$ cat config.mk
export PLATFORM = asap7
export DESIGN_NAME = bcd_conv_arb
export DESIGN_NICKNAME = d
export VERILOG_FILES = /design/src/rtl/bcd_conv_arb.sv
export SDC_FILE = /design/constraint.sdc
export NUM_CORES = 1
export LEC_CHECK = 0
export BUFFER_PORTS_ARGS = -buffer_cell BUFx2_ASAP7_75t_R
export CAP_MARGIN = 10
export CORE_ASPECT_RATIO = 0.75
export CORE_MARGIN = 1.2
export CORE_UTILIZATION = 53
export CORNER = BC
export CTS_CLUSTER_SIZE = 16
export DETAILED_ROUTE_END_ITERATION = 6
export PLACE_DENSITY = 0.81
export SETUP_SLACK_MARGIN = 5.0
export SYNTH_ARGS = -nofsm -noshare
export SYNTH_HDL_FRONTEND = slang
export SYNTH_SLANG_ARGS = --single-unit
$ cat constraint.sdc
# times in ps, capacitances in fF
create_clock -name i_clk -period 200 [get_ports i_clk]
set_clock_uncertainty 5 [all_clocks]
set_input_delay 0 -clock i_clk [delete_from_list [all_inputs] [get_ports i_clk]]
set_output_delay 0 -clock i_clk [all_outputs]
set_load 2 [all_outputs]
$ cat src/rtl/bcd_conv_arb.sv
// bcd_conv_arb: shift-and-add-3 binary-to-BCD converter shared by two round-robin requesters
module bcd_conv_arb #(
  parameter int W = 8,
  parameter int D = 3
) (
  input  logic           i_clk,
  input  logic           i_rst_n,
  input  logic [1:0]     i_req,
  input  logic [W-1:0]   i_bin0,
  input  logic [W-1:0]   i_bin1,
  output logic [1:0]     o_gnt,
  output logic           o_busy,
  output logic           o_done,
  output logic           o_done_id,
  output logic [4*D-1:0] o_bcd
);
  localparam int CW = $clog2(W + 1);
  typedef enum logic {IDLE, CONV} state_t;
  state_t         state_q, state_d;
  logic [W-1:0]   bin_q, bin_d, bin_sh;
  logic [4*D-1:0] work_q, work_d, work_adj, work_sh, bcd_q, bcd_d;
  logic [CW-1:0]  cnt_q, cnt_d;
  logic [1:0]     gnt_q, gnt_d;
  logic           id_q, id_d, last_q, last_d, busy_q, busy_d, done_q, done_d, done_id_q, done_id_d;
  logic           win;
  genvar g;
  for (g = 0; g < D; g++) begin : g_adj
    assign work_adj[4*g+:4] = (work_q[4*g+:4] >= 4'd5) ? work_q[4*g+:4] + 4'd3 : work_q[4*g+:4];
  end
  assign {work_sh, bin_sh} = {work_adj[4*D-2:0], bin_q, 1'b0};
  // last_q names the requester served last; a tie goes to the other one
  assign win = (&i_req) ? ~last_q : i_req[1];
  // next-state: arbitrate and capture in IDLE, adjust-and-shift once per cycle in CONV
  always_comb begin
    state_d   = state_q;
    bin_d     = bin_q;
    work_d    = work_q;
    cnt_d     = cnt_q;
    id_d      = id_q;
    last_d    = last_q;
    busy_d    = busy_q;
    bcd_d     = bcd_q;
    done_id_d = done_id_q;
    gnt_d     = 2'b00;
    done_d    = 1'b0;
    if (state_q == IDLE) begin
      if (|i_req) begin
        state_d = CONV;
        bin_d   = win ? i_bin1 : i_bin0;
        work_d  = '0;
        cnt_d   = '0;
        id_d    = win;
        gnt_d   = win ? 2'b10 : 2'b01;
        busy_d  = 1'b1;
      end
    end else begin
      bin_d  = bin_sh;
      work_d = work_sh;
      cnt_d  = cnt_q + CW'(1);
      if (cnt_d == CW'(W)) begin
        state_d   = IDLE;
        bcd_d     = work_sh;
        done_id_d = id_q;
        done_d    = 1'b1;
        busy_d    = 1'b0;
        last_d    = id_q;
      end
    end
  end
  // state and registered outputs; reset aborts any conversion in flight
  always_ff @(posedge i_clk or negedge i_rst_n) begin
    if (!i_rst_n) begin
      state_q   <= IDLE;
      bin_q     <= '0;
      work_q    <= '0;
      cnt_q     <= '0;
      id_q      <= 1'b0;
      last_q    <= 1'b1;
      busy_q    <= 1'b0;
      bcd_q     <= '0;
      done_id_q <= 1'b0;
      gnt_q     <= 2'b00;
      done_q    <= 1'b0;
    end else begin
      state_q   <= state_d;
      bin_q     <= bin_d;
      work_q    <= work_d;
      cnt_q     <= cnt_d;
      id_q      <= id_d;
      last_q    <= last_d;
      busy_q    <= busy_d;
      bcd_q     <= bcd_d;
      done_id_q <= done_id_d;
      gnt_q     <= gnt_d;
      done_q    <= done_d;
    end
  end
  assign o_gnt     = gnt_q;
  assign o_busy    = busy_q;
  assign o_done    = done_q;
  assign o_done_id = done_id_q;
  assign o_bcd     = bcd_q;
endmodule

==> flow_metrics.env, run 1 <==
export IMPL_synth_warning_count=1
export IMPL_final_seq_area_sq_um=16.7
export IMPL_grt_use_total=0.0727
export IMPL_yosysUniqueCellTypes=25
export IMPL_netlist_area_sq_um=32.9
export IMPL_die_w_um=11.5
export IMPL_power_switching_w=0.000651
export IMPL_cts_tree="built"
export IMPL_ir_drop_uv=9390
export IMPL_grt_max_degree=30
export IMPL_start_kind="flop"
export IMPL_cts_buffers=5
export IMPL_area_growth_synth_to_final_pct=24.1
export IMPL_r2r_start="state_q"
export IMPL_min_path_type="input port to flop"
export IMPL_routed_via_density=6.31
export IMPL_timing_final_crit_share=0.927
export IMPL_r2r_end="cnt_q[2]"
export IMPL_power_density_mw_per_mm2=40800
export IMPL_nNetsFinal=346
export IMPL_n_antenna_cell=0
export IMPL_io_pins=37
export IMPL_die_h_um=9.23
export IMPL_ys_ff_latch=44
export IMPL_swShare=0.391
export IMPL_yosys_top_cells_area="DFFASRHQNx1 (51%), AO21x1 (6.9%), OAI22x1 (5.3%), NAND2x1 (4.0%), INVx1 (3.7%)"
export IMPL_cts_htree_levels=2
export IMPL_post_route_min_period_ps=185
export IMPL_hold_path_end="o_gnt[0]"
export IMPL_initial_utilization=0.564
export IMPL_coreArea_sq_um=58.4
export IMPL_clockBufferDepth=2
export IMPL_reg2reg_depth=4
export IMPL_arrival_ps=207
export IMPL_setup_viol=0
export IMPL_place_hpwl_um=423
export IMPL_syn_inst=218
export IMPL_hold_viol=0
export IMPL_hold_path_depth=5
export IMPL_num_rows=24
export IMPL_drc=0
export IMPL_layout_drive_gt1_share=0.367
export IMPL_yosysTopAreaCell="DFFASRHQNx1"
export IMPL_drt_wl_total_um=616
export IMPL_clock_sinks=44
export IMPL_crit_type="flop to flop"
export IMPL_multi_input_comb_area_sq_um=13.5
export IMPL_p_comb_frac=0.487
export IMPL_final_setup_tns_ps=0
export IMPL_clock_latency_ps=41
export IMPL_wl_m4_um=67
export IMPL_die_area_sq_um=106
export IMPL_grt_ovfl_total=0
export IMPL_pwr_share_seq=0.404
export IMPL_wire_per_inst_um=1.64
export IMPL_hp_start="i_req[0]"
export IMPL_synth_avg_cell_area_sq_um=0.151
export IMPL_grt_pass1_wl_mm=1.02
export IMPL_rsz0062_at_grt="no"
export IMPL_drv_slew=0
export IMPL_cp_end_kind="flop"
export IMPL_worst_path_max_fanout=25
export IMPL_drtPass1Iterations=4
export IMPL_fmax_ghz=5.39
export IMPL_drv_cap=0
export IMPL_slew_headroom=0.769
export IMPL_ant_nets=0
export IMPL_power_leakage_nw=18.6
export IMPL_drt_iter0_markers=84
export IMPL_gp_congestion=0.551
export IMPL_root_buffer="BUFx2"
export IMPL_worstPathRequired_ps=222
export IMPL_dp_slack_ps=11.9
export IMPL_vias=2366
export IMPL_top_layer_used="M5"
export IMPL_final_cell_mix="BUFx2 (72), DFFASRHQNx1 (44), TIEHIx1 (44), INVx1 (28), AO21x1 (26)"
export IMPL_clkPwrFrac=0.109
export IMPL_wl_m3_um=302
export IMPL_worst_slew_pin_slew_ps=73.9
export IMPL_stdcell_area_sq_um=40.9
export IMPL_outcome="finished clean"
export IMPL_fill_cells=292
export IMPL_r2r_slack_ps=15
export IMPL_portBuffers=36
export IMPL_setup_ws_ps=14.6
export IMPL_yosysSeqAreaShare=0.506
export IMPL_synth_top_area_frac=0.506
export IMPL_grt_pass1_vias=2221
export IMPL_clkTransAtPathRegs_ps=28
export IMPL_dpl_cell_area_sq_um=37.9
export IMPL_layout_commonest_cell="BUFx2"
export IMPL_fin_util=0.700
export IMPL_p_int_w=0.00102
export IMPL_wl_m2_um=224
[worst max-delay path by stage]
stage                  start       end  slack [ps]  cells after the start
floorplan            state_q  o_bcd[4]          22                      7
global placement    cnt_q[1]  o_bcd[3]          15                      5
detailed placement  cnt_q[1]  o_bcd[3]          12                      5
CTS                 cnt_q[1]  o_bcd[3]           7                      5
global route         state_q  cnt_q[2]           9                      4
finish               state_q  cnt_q[2]          15                      4
[synthesized netlist by cell type (all sizes together)]
library cell	count
TIEHI	1
AND2	11
OA211	10
AO32	2
OAI22	12
INV	29
AO21	26
NOR2	3
OA21	12
DFFASRHQN	44
AOI21	9
BUF	14
XNOR2	3
NAND2	15
AND3	2
OR2	3
NAND3	2
OR4	1
OAI21	9
OR3	10
[layer usage]
| layer | up-vias | global-route usage |
|---|---|---|
| M1 | 903 | - |
| M2 | 1275 | 0.165 |
| M3 | 162 | 0.138 |
| M4 | 26 | 0.0298 |
| M5 | 0 | 0.0229 |
| M6 | 0 | 0 |
| M7 | - | 0 |
[state kept, by name (all words and copies together), names as in the netlist]
name,count
o_bcd,12
work_q,12
bin_q,8
cnt_q,4
o_gnt,2
id_q,1
last_q,1
o_busy,1
o_done,1
o_done_id,1
state_q,1
[kinds of logic (layout without fill, tap and decap cells)]
kind of cell | Yosys count | count (layout) | share of synthesized area
compound gates | 80 | 80 | 0.266
xor+xnor | 3 | 3 | 0.0146
buf+inv | 43 | 109 | 0.0823
flops | 44 | 44 | 0.506
other cells | 1 | 44 | 0.00133
simple gates | 47 | 47 | 0.130
[cell type report]
class / instances / share of cell area
Timing Repair Buffer: 72 / 0.131
Inverter: 29 / 0.0317
Clock buffer: 7 / 0.0164
Sequential cell: 44 / 0.408
Multi-Input combinational cell: 130 / 0.330
Tap cell: 48 / 0.0342
Clock inverter: 1 / 0.00178
Tie cell: 44 / 0.0471
[power groups by stage]
stage                     sequential (W)  clock, W  combinational, W
final                           0.000673  0.000182          0.000811
after global routing            0.000684  0.000193          0.000852
after CTS                       0.000672  0.000184          0.000812
after detailed placement        0.000683         0          0.000794
after global placement          0.000680         0          0.000783
after floorplan                 0.000640         0          0.000718
[through the flow]
stage	std cells	hold slack [ps]	total power, W
CTS	373	0.310	0.00167
global placement	337	1.82	0.00146
finish	375	2.07	0.00167
floorplan	261	-30.8	0.00136
global route	375	0.329	0.00173
detailed placement	337	1.33	0.00148
[worst max-delay path: stages (launching register included)]
cell and delay [ps]:
DFFASRHQNx1 50, BUFx3 41, AND2x2 38, INVx1 13
AND3x1 19
[repair_timing]
| item | 4_1_cts | 5_1_grt |
|---|---|---|
| gates resized for setup | 0 | 1 |
| setup buffers | 0 | 0 |
| setup endpoints to repair | 0 | 1 |
| endpoints found under the hold margin | 48 | 2 |
| hold buffers | 28 | 2 |
No activity file was read; power rests on OpenSTA's default activity.
==> run 2: changes to the inputs <==
- BUFFER_PORTS_ARGS: -buffer_cell BUFx2_ASAP7_75t_R -> -buffer_cell BUFx4_ASAP7_75t_R
- SLEW_MARGIN: unset -> 20
- clock period: 200 -> 220 ps (I/O delays scaled with it)
==> flow_metrics.env, run 2 (synthesis gave the netlist of run 1 again) <==
export IMPL_cts_htree_levels=2
export IMPL_drv_slew=0
export IMPL_drt_wl_total_um=624
export IMPL_routed_via_density=6.55
export IMPL_outcome="finished clean"
export IMPL_hold_viol=0
export IMPL_holdWs_ps=1.84
export IMPL_r2r_slack_ps=13
export IMPL_post_route_min_period_ps=207
export IMPL_grt_use_total=0.0745
export IMPL_setup_viol=0
export IMPL_vias=2396
export IMPL_cp_end_kind="flop"
export IMPL_portBuffers=36
export IMPL_slew_headroom=0.505
export IMPL_start_kind="flop"
export IMPL_wire_per_inst_um=1.70
export IMPL_p_int_w=0.000946
export IMPL_gp_congestion=0.552
export IMPL_ant_nets=0
export IMPL_grt_pass1_vias=2245
export IMPL_nNetsFinal=337
export IMPL_worstPathRequired_ps=243
export IMPL_stdcell_area_sq_um=41.2
export IMPL_drc=0
export IMPL_dpl_cell_area_sq_um=38.7
export IMPL_ir_drop_uv=9240
export IMPL_arrival_ps=230
export IMPL_r2r_start="cnt_q[0]"
export IMPL_swShare=0.387
export IMPL_cts_buffers=5
export IMPL_power_density_mw_per_mm2=37400
export IMPL_place_hpwl_um=424
export IMPL_worst_path_max_fanout=20
export IMPL_io_pins=37
export IMPL_layout_drive_gt1_share=0.349
export IMPL_worst_slew_pin_slew_ps=158
export IMPL_finalNonFillerCells=366
export IMPL_power_switching_w=0.000596
export IMPL_area_growth_synth_to_final_pct=25.2
export IMPL_fmax_ghz=4.84
export IMPL_die_h_um=9.23
export IMPL_die_area_sq_um=106
export IMPL_drt_iter0_markers=64
export IMPL_critPathLaunch="cnt_q[0]"
export IMPL_clock_latency_ps=41
export IMPL_root_buffer="BUFx2"
export IMPL_drv_cap=0
export IMPL_grt_ovfl_total=0
export IMPL_clkPwrFrac=0.102
export IMPL_crit_type="flop to flop"
export IMPL_placedCellCount=333
export IMPL_rsz0062_at_grt="no"
export IMPL_clockBufferDepth=2
export IMPL_grt_pass1_wl_mm=1.04
export IMPL_final_cell_mix="DFFASRHQNx1 (44), TIEHIx1 (44), BUFx4 (36), BUFx2 (31), INVx1 (28)"
export IMPL_initial_utilization=0.564
export IMPL_cts_tree="built"
export IMPL_drtPass1Iterations=2
export IMPL_coreArea_sq_um=58.4
export IMPL_timing_final_crit_share=0.940
export IMPL_clkTransAtPathRegs_ps=28
export IMPL_clock_sinks=44
export IMPL_power_leakage_nw=19.2
export IMPL_num_rows=24
export IMPL_n_antenna_cell=0
export IMPL_p_comb_frac=0.497
export IMPL_min_path_type="input port to asynchronous set/reset pin"
export IMPL_pwr_share_seq=0.401
export IMPL_die_w_um=11.5
export IMPL_grt_max_degree=45
export IMPL_final_setup_tns_ps=0
run 2: changes by cell type in the layout (fill, tap and decap cells not counted):
cell / change
BUFx4: +36
BUFx12: -1
BUFx8: +1
BUFx3: -5
INVx4: +1
BUFx2: -41
INVx3: -1
BUFx6f: +1
run 2: worst paths after layout:
kind,endpoint,cells after the start
max,o_bcd[3],5
min in group i_clk,bin_q[5],4
max reg2reg,o_bcd[3],5
min,bin_q[2],3
max in group asynchronous,last_q,3
min reg2reg,o_bcd[3],1
run 2: layer usage:
metal	wire length (um)	track usage	vias to the layer above
M4	65	0.0234	28
M6	0	0	0
M3	296	0.140	178
M1	-	-	885
M5	30	0.0276	0
M2	232	0.174	1305
M7	0	0	-
run 2: through the flow:
stage,worst slack [ps],utilization,power [W]
3_3_place_gp,8.82,0.662,0.00137
4_1_cts,12.9,0.704,0.00154
5_1_grt,5.26,0.706,0.00160
6_report,13.2,0.706,0.00154
2_1_floorplan,42.5,-,0.00123
3_5_place_dp,6.15,0.662,0.00138
run 2: power by group through the flow:
stage | clock network, W | logic [W] | registers (W)
after global routing | 0.000168 | 0.000802 | 0.000628
after floorplan | 0 | 0.000653 | 0.000582
final | 0.000158 | 0.000766 | 0.000618
after CTS | 0.000159 | 0.000767 | 0.000617
after global placement | 0 | 0.000743 | 0.000623
after detailed placement | 0 | 0.000752 | 0.000626
run 2: worst max-delay path: stages, from the launching register on:
cell,delay (ps)
DFFASRHQNx1,57
OR4x1,22
OR2x2,31
INVx3,28
OA211x2,41
AOI21x1,9
run 2: layout make-up:
class / count / area (sq um)
well taps: 48 / 1.40
inverters: 29 / 1.30
flip-flops and latches: 44 / 16.7
fillers: 302 / 17.2
multi-input cells: 130 / 13.5
tie cells: 44 / 1.92
repair buffers: 63 / 5.73
clock inverters: 1 / 0.0875
clock buffers: 7 / 0.612
run 2: timing repair:
item	4_1_cts	5_1_grt
hold buffers	24	1
setup buffers	0	0
gates resized for setup	1	0
endpoints found under the setup margin	1	0
hold endpoints to repair	54	1
==> run 3: changes to the inputs <==
- ABC_CLOCK_PERIOD_IN_PS: unset -> 220
- CORE_MARGIN: 1.2 -> 0.5
==> flow_metrics.env, run 3 (synthesis gave the netlist of run 1 again) <==
export IMPL_finalNonFillerCells=367
export IMPL_coreArea_sq_um=60.9
export IMPL_die_w_um=10.1
export IMPL_portBuffers=36
export IMPL_worst_path_max_fanout=20
export IMPL_drt_iter0_markers=58
export IMPL_fmax_ghz=4.81
export IMPL_clkTransAtPathRegs_ps=28
export IMPL_drv_cap=0
export IMPL_grt_pass1_vias=2200
export IMPL_pwr_share_seq=0.400
export IMPL_clock_sinks=44
export IMPL_r2r_slack_ps=12
export IMPL_n_antenna_cell=0
export IMPL_final_cell_mix="DFFASRHQNx1 (44), TIEHIx1 (44), BUFx4 (36), BUFx2 (30), INVx1 (28)"
export IMPL_nNetsFinal=337
export IMPL_setup_viol=0
export IMPL_clkPwrFrac=0.106
export IMPL_routed_via_density=6.32
export IMPL_holdWs_ps=4.16
export IMPL_worstPathRequired_ps=241
export IMPL_r2r_start="cnt_q[0]"
export IMPL_grt_max_degree=45
export IMPL_grt_pass1_wl_um=991
export IMPL_drv_slew=0
export IMPL_hp_start="i_req[1]"
export IMPL_cp_buffers_inverters=1
export IMPL_wire_per_inst_um=1.63
export IMPL_rsz0062_at_grt="no"
export IMPL_layout_drive_gt1_share=0.347
export IMPL_hold_viol=0
export IMPL_vias=2318
export IMPL_cp_top_family="flip-flops"
export IMPL_min_path_type="input port to flop"
export IMPL_post_route_min_period_ps=208
export IMPL_io_pins=37
export IMPL_clock_latency_ps=40
export IMPL_p_comb_frac=0.494
export IMPL_power_density_mw_per_mm2=37400
export IMPL_placedCellCount=335
export IMPL_cts_buffers=5
export IMPL_hold_path_end="o_gnt[0]"
export IMPL_cp_end_kind="flop"
export IMPL_slew_headroom=0.550
export IMPL_swShare=0.380
export IMPL_power_leakage_nw=19.2
export IMPL_gp_congestion=0.561
export IMPL_final_setup_tns_ps=0
export IMPL_crit_type="flop to flop"
export IMPL_die_area_sq_um=79.1
export IMPL_reg2reg_depth=5
export IMPL_drt_wl_total_um=599
export IMPL_ant_nets=0
export IMPL_grt_ovfl_total=0
export IMPL_cts_setup_buffers=0
export IMPL_path_cells="OR4x1 > OR2x2 > INVx3 > OA211x2 > AOI21x1"
export IMPL_slowest_stage="DFFASRHQNx1"
export IMPL_die_h_um=7.83
export IMPL_num_rows=25
export IMPL_root_buffer="BUFx2"
export IMPL_ir_drop_uv=9020
export IMPL_grt_use_total=0.101
export IMPL_power_switching_w=0.000586
export IMPL_p_int_w=0.000955
export IMPL_outcome="finished clean"
export IMPL_hold_path_depth=5
export IMPL_arrival_ps=229
export IMPL_drtPass1Iterations=3
export IMPL_cts_htree_levels=2
export IMPL_start_kind="flop"
export IMPL_place_hpwl_um=407
export IMPL_timing_final_crit_share=0.945
export IMPL_drc=0
export IMPL_area_growth_synth_to_final_pct=25.2
export IMPL_fin_util=0.678
export IMPL_r2r_end="o_bcd[3]"
export IMPL_worst_slew_pin_slew_ps=144
export IMPL_cts_tree="built"
export IMPL_crit_path_max_incr_delay_ps=57
export IMPL_clockBufferDepth=2
export IMPL_initial_utilization=0.541
==> run 3: cell count changes in the layout (fill, tap and decap cells not counted), sizes merged <==
cell / previous run / this run
INV: 30 / 29
==> run 3: power by group through the flow <==
stage | clock, W | combinational (W) | sequential [W]
floorplan | 0 | 0.000653 | 0.000582
global placement | 0 | 0.000739 | 0.000622
detailed placement | 0 | 0.000746 | 0.000626
CTS | 0.000165 | 0.000761 | 0.000616
global route | 0.000172 | 0.000796 | 0.000626
finish | 0.000164 | 0.000761 | 0.000617
==> run 3: layer usage <==
metal | track usage | wire, um | up-vias
M1 | - | - | 884
M2 | 0.244 | 217 | 1266
M3 | 0.195 | 303 | 136
M4 | 0.0314 | 59 | 32
M5 | 0.0259 | 18 | 0
M6 | 0 | 0 | 0
M7 | 0 | 0 | -
==> run 3: repair_timing <==
| item | 4_1_cts | 5_1_grt |
|---|---|---|
| hold buffers | 25 | 0 |
| endpoints found under the setup margin | 1 | 0 |
| resized for setup | 1 | 0 |
| hold endpoints to repair | 54 | 0 |
==> run 3: area by class of cell <==
type                            instances  area, sq um
Tap cell                               50         1.46
Multi-Input combinational cell        130         13.5
Timing Repair Buffer                   63         5.67
Fill cell                             311         19.6
Tie cell                               44         1.92
Sequential cell                        44         16.7
Inverter                               29         1.30
Clock buffer                            7        0.714
==> run 3: worst max-delay path by stage <==
| stage | startpoint | to | slack, ps | depth (start not counted) |
|---|---|---|---|---|
| after floorplan | state_q | o_bcd[4] | 42 | 7 |
| after global placement | cnt_q[0] | o_bcd[3] | 10 | 5 |
| after detailed placement | cnt_q[0] | o_bcd[3] | 6 | 5 |
| after CTS | cnt_q[0] | o_bcd[3] | 12 | 5 |
| after global routing | cnt_q[0] | o_bcd[3] | 5 | 5 |
| final | cnt_q[0] | o_bcd[3] | 12 | 5 |
==> run 3: metrics by stage <==
| step | area (sq um) | worst slack [ps] | power, W |
|---|---|---|---|
| finish | 41.2 | 12.1 | 0.00154 |
| detailed placement | 38.7 | 5.93 | 0.00137 |
| floorplan | 34.8 | 42.5 | 0.00123 |
| global route | 41.2 | 5.06 | 0.00159 |
| CTS | 41.2 | 12.1 | 0.00154 |
| global placement | 38.7 | 9.70 | 0.00136 |
==> run 3: worst reg2reg max path, stage delays in order (launching register included) <==
cell and delay, ps:
DFFASRHQNx1 57, OR4x1 22, OR2x2 30, INVx3 28, OA211x2 43, AOI21x1 9
